File: src/rtl/serial_to_parallel.sv
// Serial-to-parallel deserialiser with idle-byte alignment.
// It hunts for IDLE_BYTE at any bit offset, confirms BC_LOCK aligned idles, then emits each non-idle byte.
module serial_to_parallel #(
  parameter logic [7:0] IDLE_BYTE = 8'hBC,
  parameter int         BC_LOCK   = 4
) (
  input  logic       clk_8f,
  input  logic       reset,
  input  logic       data_in,
  output logic [7:0] data_out,
  output logic       valid_out,
  output logic       active
);

  localparam int              BCW       = $clog2(BC_LOCK + 1);
  localparam logic [BCW-1:0]  BC_LOCK_V = BC_LOCK[BCW-1:0];
  localparam logic [BCW-1:0]  BC_ONE    = BCW'(1);

  typedef enum logic [1:0] {HUNT, COUNT, LOCKED} state_t;

  state_t         state_q, state_d;
  logic [7:0]     shift_q, shift_d;
  logic [2:0]     bit_cnt_q, bit_cnt_d;
  logic [BCW-1:0] bc_cnt_q, bc_cnt_d;
  logic [7:0]     data_q, data_d;
  logic           valid_q, valid_d;
  logic           active_q, active_d;

  logic [7:0]     cand;
  logic           boundary;
  logic [BCW-1:0] bc_inc;

  always_ff @(posedge clk_8f or negedge reset) begin
    if (!reset) begin
      state_q   <= HUNT;
      shift_q   <= 8'h00;
      bit_cnt_q <= 3'd0;
      bc_cnt_q  <= '0;
      data_q    <= 8'h00;
      valid_q   <= 1'b0;
      active_q  <= 1'b0;
    end else begin
      state_q   <= state_d;
      shift_q   <= shift_d;
      bit_cnt_q <= bit_cnt_d;
      bc_cnt_q  <= bc_cnt_d;
      data_q    <= data_d;
      valid_q   <= valid_d;
      active_q  <= active_d;
    end
  end

  always_comb begin
    cand      = {shift_q[6:0], data_in};
    boundary  = (bit_cnt_q == 3'd7);
    // Idle count saturates at the lock threshold rather than wrapping.
    bc_inc    = (bc_cnt_q == BC_LOCK_V) ? bc_cnt_q : bc_cnt_q + BC_ONE;
    state_d   = state_q;
    shift_d   = cand;
    bit_cnt_d = 3'd0;
    bc_cnt_d  = bc_cnt_q;
    data_d    = data_q;
    valid_d   = 1'b0;
    active_d  = active_q;
    unique case (state_q)
      HUNT: begin
        bc_cnt_d = '0;
        if (cand == IDLE_BYTE) begin
          bc_cnt_d = BC_ONE;
          if (BC_ONE == BC_LOCK_V) begin
            state_d  = LOCKED;
            active_d = 1'b1;
          end else begin
            state_d = COUNT;
          end
        end
      end
      COUNT: begin
        bit_cnt_d = bit_cnt_q + 3'd1;
        if (boundary) begin
          if (cand == IDLE_BYTE) begin
            bc_cnt_d = bc_inc;
            if (bc_inc == BC_LOCK_V) begin
              state_d  = LOCKED;
              active_d = 1'b1;
            end
          end else begin
            state_d  = HUNT;
            bc_cnt_d = '0;
          end
        end
      end
      LOCKED: begin
        bit_cnt_d = bit_cnt_q + 3'd1;
        if (boundary && (cand != IDLE_BYTE)) begin
          data_d  = cand;
          valid_d = 1'b1;
        end
      end
      default: state_d = HUNT;
    endcase
  end

  assign data_out  = data_q;
  assign valid_out = valid_q;
  assign active    = active_q;

endmodule

File: config.mk
export PLATFORM = ihp-sg13g2
export DESIGN_NAME = serial_to_parallel
export DESIGN_NICKNAME = d
export VERILOG_FILES = /design/src/rtl/serial_to_parallel.sv
export SDC_FILE = /design/constraint.sdc
export NUM_CORES = 1
export LEC_CHECK = 0
export BUFFER_PORTS_ARGS = -buffer_cell sg13g2_buf_2
export CAP_MARGIN = 20
export CORE_AREA = 18 18 81 84
export DETAILED_ROUTE_END_ITERATION = 10
export DIE_AREA = 0 0 99 102
export PLACE_DENSITY = 0.73
export SETUP_SLACK_MARGIN = 0.15
export SLEW_MARGIN = 0
export SYNTH_ARGS = -nofsm -noshare
export SYNTH_HDL_FRONTEND = slang
export SYNTH_SLANG_ARGS = --single-unit
export TNS_END_PERCENT = 10
File: constraint.sdc
create_clock -name clk_8f -period 1.2 [get_ports clk_8f]
set_input_delay 0.24 -clock clk_8f [delete_from_list [all_inputs] [get_ports clk_8f]]
set_output_delay 0.24 -clock clk_8f [all_outputs]
set_load 0.005 [all_outputs]
# Yosys cells after proc, flatten, opt, wreduce, memory -nomap -nowiden
# Index checks and enable logic that the tools add are counted.
[op_classes]
addsub = 2
eq_ne = 10
mux = 13
bitwise = 1
n_reduce_logical = 8
[op_table]
columns = ["op", "n"]
rows = [
  ["3-bit two-way mux", 4],
  ["3-bit == test (second input constant)", 3],
  ["8-bit == test (second input constant)", 1],
  ["2-bit two-way mux", 4],
  ["8-bit != test (second input constant)", 1],
  ["4-bit AND reduction", 2],
  ["3-bit by 1-bit adder with 3-bit output (second input constant)", 2],
  ["2-bit case mux with 3 select lines", 1],
  ["3-bit case mux with 2 select lines", 1],
  ["2-bit != test (second input constant)", 2],
  ["2-bit AND reduction", 2],
  ["1-bit two-way mux", 3],
  ["3-bit != test (second input constant)", 1],
  ["2-bit by 1-bit == test with 1-bit output (second input constant)", 1],
  ["2-bit == test (second input constant)", 1],
  ["2-bit logical NOT", 1],
  ["2-bit nonzero test", 1],
  ["2-bit OR reduction", 1],
  ["1-bit logical AND", 1],
  ["1-bit NOT", 1],
]
[totals]
reg_bits = 25
inputBits = 3
output_inout_bits = 10
wordCells = 41

# Logic depth before layout (Yosys ltp)
# Gate-level depths: netlist of the first run.
[logic_depth]
ltp_word = 7
depth_mapped = 5

# Worst setup path before layout of the first run
# OpenSTA, ideal clock, no wires.
[synth_timing]
kind = "reg-to-reg"
start = "register shift_q[1]"
end = "register data_q[0], in the netlist data_out[0]"
setup_time_ns = 0.122
arrival_ns = 0.824
t_required_ns = 1.078
slack_ns = 0.254
stages_incl_launch_ff = 6
n_path_buf = 1
period_less_slack_ns = 0.946
path_cell_list = "dfrbpq_1 nand4_1 nor4_2 or3_1 buf_8 mux2_1"
[synth_via]
elab_chain_cells = 3
[synth_lines]
columns = ["element", "line_no", "source"]
rows = [
  ["start, declared", "22", "logic [7:0] shift_q, shift_d;"],
  ["start signal, assigned", "44", "shift_q <= shift_d;"],
  ["8-bit != test", "95", "if (boundary && (cand != IDLE_BYTE)) begin"],
  ["1-bit logical AND", "95", ""],
  ["2-bit AND reduction (no source line)", "--", ""],
  ["end signal, assigned", "47", "data_q <= data_d;"],
  ["end, declared", "25", "logic [7:0] data_q, data_d;"],
]
# No other way between the ends.
# A chain may end at the register's enable or synchronous reset.

# Final worst setup path of the first run
[layout_timing]
start = "register shift_q[1]"
end = "register data_q[2], in the netlist data_out[2]"
[layout_via]
elab_chain_cells = 3
[layout_lines]
columns = ["element", "line_no"]
rows = [
  ["8-bit != test", "95"],
  ["1-bit logical AND", "95"],
  ["2-bit AND reduction (no source line)", "--"],
]
# Parallel ways exist; a longest one is shown, timed or not.

==> flow_results.org, run 1 <==
** Die
- Height of the die :: approximately 100 um
- The die is between 90 and 100 um wide.
- Starting utilization of the core area :: around 45%
- Number of ports placed on the die boundary :: 13
- In this run the core area contains 17 standard-cell rows.
- For this floorplan the total number of well-tap instances is 0.
- Core area :: about 0.004 mm^2
- Die area :: just over 0.01 mm^2

** Timing
- Setup violations remaining at the end of the flow were counted as 0.
- Number of max-fanout violations in the final report :: 0
- Clock tree skew after final layout :: ~3.3 ps
- At the pin with the least slew margin, the transition time is ~210 ps.
- Slew HR :: 91.7%
- For this run, the top clock speed supported by timing is approximately 980 MHz.
- The number of endpoints with negative hold slack in the final report came to 0.
- Time the final worst path needs with I/O delays and setup :: about 1000 ps
- Final Max Tran Viols :: 0
- Setup repair after global routing could not meet its margin everywhere.
- Final worst path period share :: a little under nine tenths
- Fin Setup TNS :: 0 ps

** Pwr
- Internal Dissipation :: between 1 and 1.5 mW
- Power per standard cell area :: around 710 mW/mm^2
- Of the total power, the clock network draws between 10% and 20%.
- Proportion of power drawn by combinational gates :: ~2.8%
- In this run the power spent charging and discharging nets is 0.197 mW.
- IR analysis of the VDD net gives a maximum drop of roughly 2200 uV.
- Summed over all cells, the static leakage comes to approximately 130 nW.
- Switching power as a share of total power :: 13.7%
- Summing internal, switching and leakage power gives ~1.4 mW.
- Reg power frac :: slightly below 80%

** Min path
- Type of the tightest min-delay check :: primary input to flop

** Placed design
- After detailed placement, the design holds a cell count of 96.
- Summed over all nets, the half-perimeter wirelength after detailed placement is 1.82 mm.
- The congestion estimate from routability-driven global placement came to roughly 0.45.
- After detailed placement, the total cell area comes to approximately 0.0019 mm^2.
- Number of buffers added on ports :: 12

** Layout
- Post-route insts no fill :: roughly 110
- 0 antenna diodes ended up in the layout.
- The final layout contains ~110 nets.
- The filler cells instantiated in the layout total 227.
- Final non-filler cell area :: around 0.002 mm^2
- The area growth from synthesis to layout is 11.9%.
- The post-route netlist has ~18% of its cells at a drive strength greater than 1.

** Route
- In this run the remaining antenna-violating nets after routing total 0.
- Drc violations :: 0
- The pre-antenna-repair detailed-routing pass consisted of 4 iterations.
- Using the TritonRoute via totals, the vias-per-cell ratio works out to just under 6.
- Total via count after detailed routing :: just over 600
- In this run, the number of DRC markers left after iteration 0 of detailed routing was 31.
- Total Routed Length :: approximately 2.3 mm
- Routed wire per std cell :: around 22 um

** Logic synthesis
- Synth warn :: 1
- Of the synthesized area, sequential elements account for between 60% and 70%.
- Post-synth design cell area :: between 0.0015 and 0.002 mm^2
- Proportion of netlist area held by the largest area contributor :: a little under 70%
- After synthesis, the cell types taking the most area are dfrbpq_1 (68%), mux2_1 (8.1%), nand2b_1 (4.0%).
- Post-synth net total :: 80
- Averaged over all synthesized cells, the footprint is 23.4 um^2.
- In this run, synthesis produced a sequential element count of 25.
- Synthesis produced 77 cells.
- The biggest area contributor in the post-synthesis netlist is dfrbpq_1.
- Cell variety after synth :: 19

** Run status
- Outcome :: completed

** Global route
- Global routing used 3.70% of the available tracks.
- The number of antenna violations at the first check in global routing was 0.
- The number of global-route vias before repair was 651.
- Global routing finished with a remaining overflow of 0.
- Wire length of the first global-routing pass :: slightly below 4 mm
- Pin count of the biggest net entering global routing :: 9

** Clocking
- TritonCTS clock tree :: done
- Number of H-tree levels :: 2
- Buffers from clock root to sink, at most :: 2
- At the later pin of the worst-skew pair, clock insertion delay measures around 200 ps.
- Clock edge transition at the registers on the reported setup and hold paths :: ~70 ps
- Count of clock tree sinks :: 25
- Root Buffer :: buf_2
- Post-cts sizing count :: 0
- Buffers inserted to repair hold after CTS numbered 0.
- Clock tree synthesis inserted a total of 5 buffers.

** Setup path
- Along the worst path, the maximum fanout reaches 7.
- Setup CP Type :: flop to flop
- Data arrives at the worst endpoint at between 1000 and 1500 ps.
- Critical Path RT :: 1290 ps
- Kind of end point of the critical path :: flop
- STA classifies the critical path startpoint as a flop.

** Job
- Max-cap violations in this run came to 0.
## stage by stage
step / hold slack, ps / setup slack, ps / utilization, %
after CTS: 133 / 164 / 50.2
final: 139 / 179 / 50.2
after global placement: 212 / 162 / 48.5
after floorplan: 200 / 254 / -
after global routing: 105 / 67.0 / 50.2
after detailed placement: 212 / 116 / 48.5
## path summary, 6_finish.rpt
kind	cells after the start	slack (ps)	to	from
worst max-delay path	5	180	data_out[2]	shift_q[1]
min in group asynchronous	1	270	state_q[1]	reset
worst min-delay path	1	140	shift_q[0]	data_in
worst max register to register	5	180	data_out[2]	shift_q[1]
max in group asynchronous	2	650	data_out[2]	reset
worst min register to register	0	230	shift_q[3]	shift_q[2]
## repair_timing
action                                  in CTS  in global routing
pin swaps                                    1                  0
setup buffers                                1                  0
endpoints found under the setup margin       6                 14
endpoints found under the hold margin        0                  0
## layout by cell type (no fill, tap or decap)
cell type / synthesis / routed
nand2_1: 5 / 5
and2_1: 1 / 1
nor3_1: 1 / 1
nand3b_1: 1 / 1
inv_1: 2 / 5
o21ai_1: 5 / 5
nand2b_1: 8 / 8
nor2b_1: 5 / 5
a21oi_1: 3 / 3
xnor2_1: 2 / 2
nor2_1: 4 / 4
or3_1: 1 / 1
mux2_1: 8 / 8
buf_2: 0 / 18
nor4_2: 1 / 1
nand3_1: 1 / 1
dfrbpq_1: 25 / 25
nand4_1: 2 / 2
xor2_1: 1 / 1
buf_1: 0 / 8
## logic make-up after synthesis
| family | Yosys count | share of synthesized area (%) |
|---|---|---|
| DFF | 25 | 68.0 |
| AOI/OAI and AO/OA | 8 | 4.03 |
| muxes | 8 | 8.06 |
| and+or+nand+nor | 30 | 15.5 |
| buffers and inverters | 3 | 1.92 |
| xor gates and xnor gates | 3 | 2.42 |
## registers in the layout, indices dropped and copies added (netlist names)
| name | count |
|---|---|
| active | 1 |
| state_q | 2 |
| valid_out | 1 |
| bc_cnt_q | 3 |
| bit_cnt_q | 3 |
| shift_q | 7 |
| data_out | 8 |
## layout make-up
class	count	area (um^2)	area share, %
clock buffer	5	45.4	2.25
clock inverter	3	16.3	0.811
inverter	2	10.9	0.541
multi-input combinational	49	541	26.8
sequential	25	1220	60.8
timing repair buffer	21	176	8.74
## synthesized netlist by cell type
| cell | count |
|---|---|
| dfrbpq_1 | 25 |
| inv_1 | 2 |
| or3_1 | 1 |
| nand2b_1 | 8 |
| mux2_1 | 8 |
| nor2b_1 | 5 |
| o21ai_1 | 5 |
| nor3_1 | 1 |
| nand3b_1 | 1 |
| nand4_1 | 2 |
| nor4_2 | 1 |
| a21oi_1 | 3 |
| nand3_1 | 1 |
| nand2_1 | 5 |
| and2_1 | 1 |
| xnor2_1 | 2 |
| nor2_1 | 4 |
| buf_8 | 1 |
| xor2_1 | 1 |
## power groups by stage
stage	Sequential [mW]	Clock (mW)	Combinational (mW)
finish	1.14	0.254	0.0407
global route	1.14	0.299	0.0458
CTS	1.14	0.263	0.0413
detailed placement	1.17	0	0.0413
global placement	1.17	0	0.0396
floorplan	1.16	0	0.0207
## worst max-delay path, cell delays in order, from the launching register on
cell and delay (ps):
dfrbpq_1 210, nand4_1 150, nor4_2 130, or3_1 120
buf_2 130, mux2_1 180
## layer usage
| layer | wire length [um] | part of all wire, % | up-vias | global-route usage (%) |
|---|---|---|---|---|
| Metal1 | - | - | 333 | - |
| Metal2 | 1230 | 53 | 276 | 9.17 |
| Metal3 | 1070 | 46 | 6 | 5.95 |
| Metal4 | 16 | 0.69 | 0 | 0 |
| Metal5 | 0 | 0 | - | 0 |
Power figures use the tool's default switching activity.
==> inputs of run 2 (changes only) <==
--- a/config.mk
+++ b/config.mk
@@ -5,12 +5,13 @@
 export SDC_FILE = /design/constraint.sdc
 export NUM_CORES = 1
 export LEC_CHECK = 0
+export ABC_AREA = 1
 export BUFFER_PORTS_ARGS = -buffer_cell sg13g2_buf_2
 export CAP_MARGIN = 20
 export CORE_AREA = 18 18 81 84
 export DETAILED_ROUTE_END_ITERATION = 10
 export DIE_AREA = 0 0 99 102
-export PLACE_DENSITY = 0.73
+export PLACE_DENSITY = 0.77
 export SETUP_SLACK_MARGIN = 0.15
 export SLEW_MARGIN = 0
 export SYNTH_ARGS = -nofsm -noshare
==> constraint.sdc (replaced) <==
create_clock -name clk_8f -period 1 [get_ports clk_8f]
set_input_delay 0.2 -clock clk_8f [delete_from_list [all_inputs] [get_ports clk_8f]]
set_output_delay 0.2 -clock clk_8f [all_outputs]
set_load 0.005 [all_outputs]
==> flow_results.org, run 2 <==
** Run status
- The run finished with clean final reports.

** Timing
- The setup TNS after final layout was 0 ps (unchanged).
- The number of endpoints failing setup at the final stage came to 0 (unchanged).
- Setup repair after global routing could not meet its margin everywhere.
- Final Max Tran Viols :: 0 (unchanged)
- Transition time at the pin with the least slew margin :: 189 ps (-18.2 ps)
- Slew HR :: 92.5% (+0.73 points)
- Achievable Freq :: 1090 MHz (+11%)
- The number of endpoints with negative hold slack in the final report was 0 (unchanged).
- The number of max-fanout violations in the final report came to 0 (unchanged).
- Clock tree skew after final layout :: 7.82 ps (+4.50 ps)
- Time the final worst path needs with I/O delays and setup :: 918 ps (-102 ps)
- The final cycle utilization of the critical path is 91.8% (+6.8 points).

** Setup path
- Kind of end point of the critical path :: flop
- Worst path max stage delay :: 220 ps (about the same)
- The critical path goes through nand2_2 -> inv_4 -> nand2_2 -> nor2_2 -> nand2_2 -> buf_8 -> mux2_2.
- Arrival time of data at the critical path endpoint :: 1000 ps (-110 ps)
- Crit path max-delay cell type :: dfrbpq_2
- Among cell families on the critical path, the largest total delay comes from simple AND/OR/NAND/NOR gates.
- The required time reported for the critical path endpoint was 1080 ps (-210 ps).
- Max FO, Critical Path :: 5 (-2)
- Crit path launch type :: flop
- Critical path buffers and inverters :: 2 (+1)
- The critical path is of the flop to flop type.
- Among the stages of the critical path, the cell type that occurs most often is nand2_2.

** Route
- The DRC violation total after the first TritonRoute iteration is 80 (+160%).
- The mean number of vias per cell came to 5.62 (-4.1%).
- The count of antenna-violating nets left after detailed routing was 0 (unchanged).
- The detailed-route wire length came to 2.90 mm (+25%).
- The number of detailed-routing iterations run before antenna repair came to 4 (unchanged).
- The total via count after detailed routing was 781 (+27%).
- Routed wire per std cell :: 20.9 um (-5.5%)
- Drc violations :: 0 (unchanged)

** Clocking
- The CTS sink count came to 25 (unchanged).
- Number of CTS-inserted buffers :: 5 (unchanged)
- The tree is rooted in a buf_2.
- The CTS H-tree depth is 2 (unchanged).
- Clock latency reported for the late side of the worst-skew pair :: 200 ps (about the same)
- Clock edge transition at the registers on the reported setup and hold paths :: 80 ps (about the same)
- TritonCTS built the clock tree.
- Post-CTS Hold Fix Bufs :: 0 (unchanged)
- The maximum clock path buffer count is 2 (unchanged).

** Min path
- Type of the tightest min-delay check :: primary input to flop

** Die
- TAP cells :: 0 (unchanged)
- The number of placed I/O pins is 13 (unchanged).
- Die area :: 0.0101 mm^2 (unchanged)
- The core area was 0.00401 mm^2 (unchanged).
- Number of rows created at floorplan :: 17 (unchanged)
- The die height is 102 um (unchanged).
- Die width :: 99 um (unchanged)
- The starting density of the core was 48.3% (+3.4 points).

** Global route
- Final global-route overflow total :: 0 (unchanged)
- Wire length of the first global-routing pass :: 4.46 mm (+13%)
- Antenna violations before repair :: 0 (unchanged)
- Number of global-route vias before repair :: 777 (+19%)
- Pin count of the biggest net entering global routing :: 9 (unchanged)
- The global router's overall resource usage was 4.05% (+0.34 points).

** Logic synthesis
- Flip-flop and latch count after synthesis :: 25 (unchanged)
- Most frequent cells after synthesis :: dfrbpq_1 (25), nand2_1 (18), nor2_1 (15)
- The number of library cell types mapped by synthesis came to 16 (-3).
- Cells taking the most area after synthesis :: dfrbpq_1 (63%), nand2_1 (6.7%), nor2_1 (5.6%)
- Of all cell types, the one taking the most synthesized area is dfrbpq_1.
- Most used flip-flop cell after synthesis :: dfrbpq_1
- dfrbpq_1 is the most common cell in the netlist.
- Portion of the post-synthesis area used by sequential elements :: 63.3% (-4.8 points)
- Post-synth net total :: 110 (+38%)
- Average cell area after synthesis :: 18.1 um^2 (-23%)
- The synthesized instance count was 107 (+39%).
- The fraction of post-synthesis cell area in the top cell type by area is 63.3% (-4.8 points).
- Post-synth design cell area :: 0.00194 mm^2 (+7.6%)
- The count of yosys warnings during synthesis was 1 (unchanged).

** Placed design
- The cell area after placement was 0.00208 mm^2 (+6.7%).
- GP Congestion :: 0.456 (+2.1%)
- Number of buffers added on ports :: 12 (unchanged)
- The count of placed standard cells including taps was 123 (+28%).
- DP Wirelength :: 1.99 mm (+9.7%)

** Layout
- Syn-to-layout area delta :: 16.4%
- The share of cells above drive strength 1 came to 34.5% (+16 points).
- The number of fillers in the final layout was 214 (-5.7%).
- The final-stage net count came to 141 (+32%).
- Final non-filler cell area :: 0.00225 mm^2 (+12%)
- The non-filler instance count after layout was 139 (+32%).
- Most frequent cells in the layout :: dfrbpq_1 (18), buf_2 (18), nand2_1 (16)
- The number of antenna repair diodes came to 0 (unchanged).
- Largest register FFs :: 8 (unchanged)

** Pwr
- The part of the power in registers came to 78.3% (-1.2 points).
- Power per standard cell area :: 759 mW/mm^2 (+6.2%)
- The maximum VDD drop was 3240 uV (+47%).
- The clock network fraction of total power came to 18.6% (+0.9 points).
- Leak Pwr :: 122 nW (-9.3%)
- The internal power is 1.46 mW (+18%).
- Psw :: 0.249 mW (+27%)
- The total power came to 1.71 mW (+19%).
- The switching part of the total power was 14.6% (+0.91 points).
- The combinational fraction of design power came to 3.1% (+0.3 points).

** Job
- Max-capacitance violation count :: 0 (unchanged)
## run 2: cell types whose count changed in the layout (fill, tap and decap cells not counted), sizes merged, moves of 5 or more
cell    previous run  this run
nand2              5        22
nor2               4        18
inv                5        18
nand2b             8         1
nor2b              5         0
## run 2: worst paths after layout
kind	end	slack (ps)	cells after the start	start
min reg2reg	shift_q[3]	230	0	shift_q[2]
min in group asynchronous	data_out[2]	250	1	reset
max in group asynchronous	data_out[7]	490	2	reset
max reg2reg	data_out[7]	80	7	bit_cnt_q[0]
min	shift_q[0]	90	1	data_in
max	data_out[7]	80	7	bit_cnt_q[0]
## run 2: final cells by class
type	instances	area, um^2	area share (%)
clock buffer	5	45.4	2.01
clock inverter	3	16.3	0.725
inverter	15	96.2	4.27
multi-input combinational	66	621	27.5
sequential	25	1240	54.9
timing repair buffer	25	238	10.5
## run 2: timing repair
item / 4_1_cts / 5_1_grt
setup buffers: 1 / 7
resized for setup: 2 / 14
setup endpoints to repair: 15 / 15
pin swaps: 1 / 5
## run 2: metrics by stage
stage / setup WS [ps] / util, % / hold slack [ps]
after detailed placement: -21.3 / 51.8 / 209
after floorplan: 153 / - / 202
after global placement: 43.0 / 51.8 / 208
final: 81.6 / 56.2 / 87.6
after CTS: 49.8 / 53.8 / 83.7
after global routing: 15.7 / 56.2 / 58.9
## run 2: per-layer routing
metal | up-vias | global-route usage (%) | wire [um]
Metal1 | 417 | - | -
Metal5 | - | 0 | 0
Metal3 | 21 | 6.43 | 1220
Metal4 | 0 | 0.141 | 102
Metal2 | 343 | 9.97 | 1580
## run 2: power groups by stage
stage | Clock [mW] | Sequential (mW) | Combinational [mW]
6_report | 0.319 | 1.34 | 0.0525
5_1_grt | 0.372 | 1.34 | 0.0584
4_1_cts | 0.326 | 1.33 | 0.0518
3_5_place_dp | 0 | 1.36 | 0.0506
3_3_place_gp | 0 | 1.36 | 0.0500
2_1_floorplan | 0 | 1.36 | 0.0161
## run 2: cell families after synthesis
logic type             synth area share (%)
AND/OR/NAND/NOR                        20.5
flip-flops                             63.3
AO/OA/AOI/OAI                          6.09
multiplexers                           4.03
buffers and inverters                  6.09
==> inputs of run 3 (changes only) <==
--- a/config.mk
+++ b/config.mk
@@ -12,6 +12,7 @@
 export DETAILED_ROUTE_END_ITERATION = 10
 export DIE_AREA = 0 0 99 102
 export PLACE_DENSITY = 0.77
+export REMOVE_ABC_BUFFERS = 1
 export SETUP_SLACK_MARGIN = 0.15
 export SLEW_MARGIN = 0
 export SYNTH_ARGS = -nofsm -noshare
==> flow_results.org, run 3 (synthesized netlist as in run 2, its figures left out) <==
** Run status
- The run finished with clean final reports.

** Route
- The sum of Metal4 wire segment lengths after detailed routing is 77 um (-25%).
- DRT antenna net count :: 0 (unchanged)
- Total via count after detailed routing :: 772 (-1.2%)
- The number of detailed-routing iterations run before antenna repair came to 4 (unchanged).
- Routed wire per std cell :: 20.7 um (-0.83%)
- Detail Route Metal3 WL :: 1.19 mm (-2.3%)
- Via-to-Cell Ratio :: 5.55 (-1.2%)
- Total Routed Length :: 2.88 mm (-0.83%)
- Drc violations :: 0 (unchanged)
- The length of routed wiring on Metal2 is 1.61 mm (+1.9%).
- Number of violations reported at the end of detailed-routing iteration 0 :: 26 (-68%)

** Setup path
- R2R Setup Slk :: 90 ps (about the same)
- The length in cells of the worst reg-to-reg path came to 7 (unchanged).
- The required time reported for the critical path endpoint came to 1080 ps (about the same).
- The top fanout value on the critical path is 5 (unchanged).
- Critical path endpoint :: data_out[7]
- Start point of the critical path :: shift_q[5]
- The critical path is of the flop to flop type.
- STA classifies the critical path startpoint as a flop.
- The arrival time at the worst endpoint was 990 ps (about the same).
- Startpoint of the most critical register-to-register path :: shift_q[5]
- Endpoint of the lowest-slack register-to-register path :: data_out[7]
- The worst setup path is captured at a flop.

** Die
- The die area came to 0.0101 mm^2 (unchanged).
- Core area :: 0.00401 mm^2 (unchanged)
- The x dimension of the die is 99 um (unchanged).
- The starting density of the core came to 48.3% (unchanged).
- Number of rows created at floorplan :: 17 (unchanged)
- Number of ports placed on the die boundary :: 13 (unchanged)
- The tap cell count is 0 (unchanged).
- Height of the die :: 102 um (unchanged)

** Clocking
- The number of hold buffers added after CTS came to 0 (unchanged).
- Root Buffer :: buf_2
- The CTS H-tree depth was 2 (unchanged).
- The CTS sink count was 25 (unchanged).
- The clock input transition at the sequential cells of the worst setup and hold paths was 80 ps (about the same).
- Number of CTS-inserted buffers :: 5 (unchanged)
- Buffers from clock root to sink, at most :: 2 (unchanged)
- TritonCTS clock tree :: done
- The clock insertion delay at the later pin of the skew report is 200 ps (about the same).

** Placed design
- The detailed placement HPWL came to 2.12 mm (+6.6%).
- The last weighted congestion value of the routability-driven placer came to 0.456 (about the same).
- The quantity of I/O buffers inserted on ports was 12 (unchanged).

** Min path
- Type of the tightest min-delay check :: primary input to flop

** Timing
- The number of endpoints failing setup at the final stage was 0 (unchanged).
- Final Max Tran Viols :: 0 (unchanged)
- Final worst path period share :: 90.7% (-1.2 points)
- Time the final worst path needs with I/O delays and setup :: 907 ps (-11.8 ps)
- Transition time at the pin with the least slew margin :: 169 ps (-19.8 ps)
- Setup repair after global routing could not meet its margin everywhere.
- Number of max-fanout violations in the final report :: 0 (unchanged)
- Achievable Freq :: 1100 MHz (+1.3%)
- The number of endpoints with negative hold slack in the final report came to 0 (unchanged).
- Slew HR :: 93.3% (+0.79 points)
- The final clock skew is 12.6 ps (+4.79 ps).
- The setup TNS after final layout was 0 ps (unchanged).

** Global route
- The global router's overall resource usage was 4.39% (+0.34 points).
- The number of global-route vias before repair was 779 (+0.26%).
- Pin count of the biggest net entering global routing :: 9 (unchanged)
- Final global-route overflow total :: 0 (unchanged)
- The wire length of the first global-routing pass was 4.75 mm (+6.6%).
- The number of antenna violations at the first check in global routing is 0 (unchanged).

** Pwr
- Total design power :: 1.71 mW (about the same)
- The maximum VDD drop was 6260 uV (+93%).
- Leak Pwr :: 119 nW (-2.4%)
- The areal power density over the cells was 763 mW/mm^2 (+0.47%).

** Job
- The total of max-cap violations was 0 (unchanged).

** Layout
- Most frequent cells in the layout :: buf_2 (18), dfrbpq_1 (17), nand2_1 (15)
- The number of antenna repair diodes is 0 (unchanged).
- Syn-to-layout area delta :: 15.9%
- The final-stage net count is 141 (unchanged).
- The library cell used most frequently in the layout, excluding fill and tap cells, is buf_2.
- Share of post-route cells with drive strength above 1 :: 36.0% (+1.4 points)
- Largest register FFs :: 8 (unchanged)
[run 3: cell types whose count changed in the layout (fill, tap and decap cells not counted)]
cell      before  now
inv_2          2    3
buf_1         10   11
dfrbpq_2       7    8
buf_8          2    1
nand2_2        6    7
dfrbpq_1      18   17
nand2_1       16   15
inv_1         14   13
[run 3: worst min-delay path by stage]
stage          startpoint          to  slack [ps]  depth (start not counted)
2_1_floorplan  shift_q[1]  shift_q[2]         200                          0
6_report          data_in  shift_q[0]          90                          1
4_1_cts           data_in  shift_q[0]          80                          1
3_3_place_gp   shift_q[0]  shift_q[1]         210                          0
3_5_place_dp   shift_q[1]  shift_q[2]         210                          0
5_1_grt           data_in  shift_q[0]          50                          1
[run 3: critical path, stage by stage (launching register included)]
cell and delay [ps]:
dfrbpq_1 200, inv_1 60, nand2_2 60, nor2_2 70, nand2_2 80, nand2_2 70, buf_2 90, mux2_2 170
[run 3: where the power goes]
part	total, mW	internal (mW)	switching (mW)
Clock	0.315	0.110	0.205
Sequential	1.34	1.33	0.0125
Combinational	0.0551	0.0247	0.0304
Total	1.71	1.46	0.248
[run 3: per-layer routing]
metal   vias up  global-route usage (%)  part of all wire, %
Metal1      421                       -                    -
Metal5        -                       0                    0
Metal4        0                  0.0470                  2.7
Metal3       13                    6.95                   41
Metal2      338                    11.0                   56
[run 3: layout make-up]
class / count / area, um^2
Multi-Input combinational cell: 66 / 624
Sequential cell: 25 / 1240
Timing Repair Buffer: 25 / 221
Clock buffer: 5 / 45.4
Fill cell: 235 / 1770
Inverter: 15 / 98.0
Clock inverter: 3 / 16.3
[run 3: repair_timing]
| action | in CTS | in global routing |
|---|---|---|
| endpoints found under the setup margin | 15 | 17 |
| resized for setup | 3 | 17 |
| endpoints found under the hold margin | 0 | 0 |
| pin swaps | 1 | 4 |
| setup buffers | 4 | 2 |
| gates cloned | 0 | 0 |
[run 3: stage by stage]
step	cell area [um^2]	std cells	hold WS, ps	util, %	setup WS, ps
2_1_floorplan	1910	106	202	-	149
5_1_grt	2240	139	52.2	56.0	26.8
3_5_place_dp	2070	125	214	51.7	7.34
3_3_place_gp	2070	125	210	51.7	24.3
4_1_cts	2180	137	77.1	54.4	73.3
6_report	2240	139	87.3	56.0	93.4
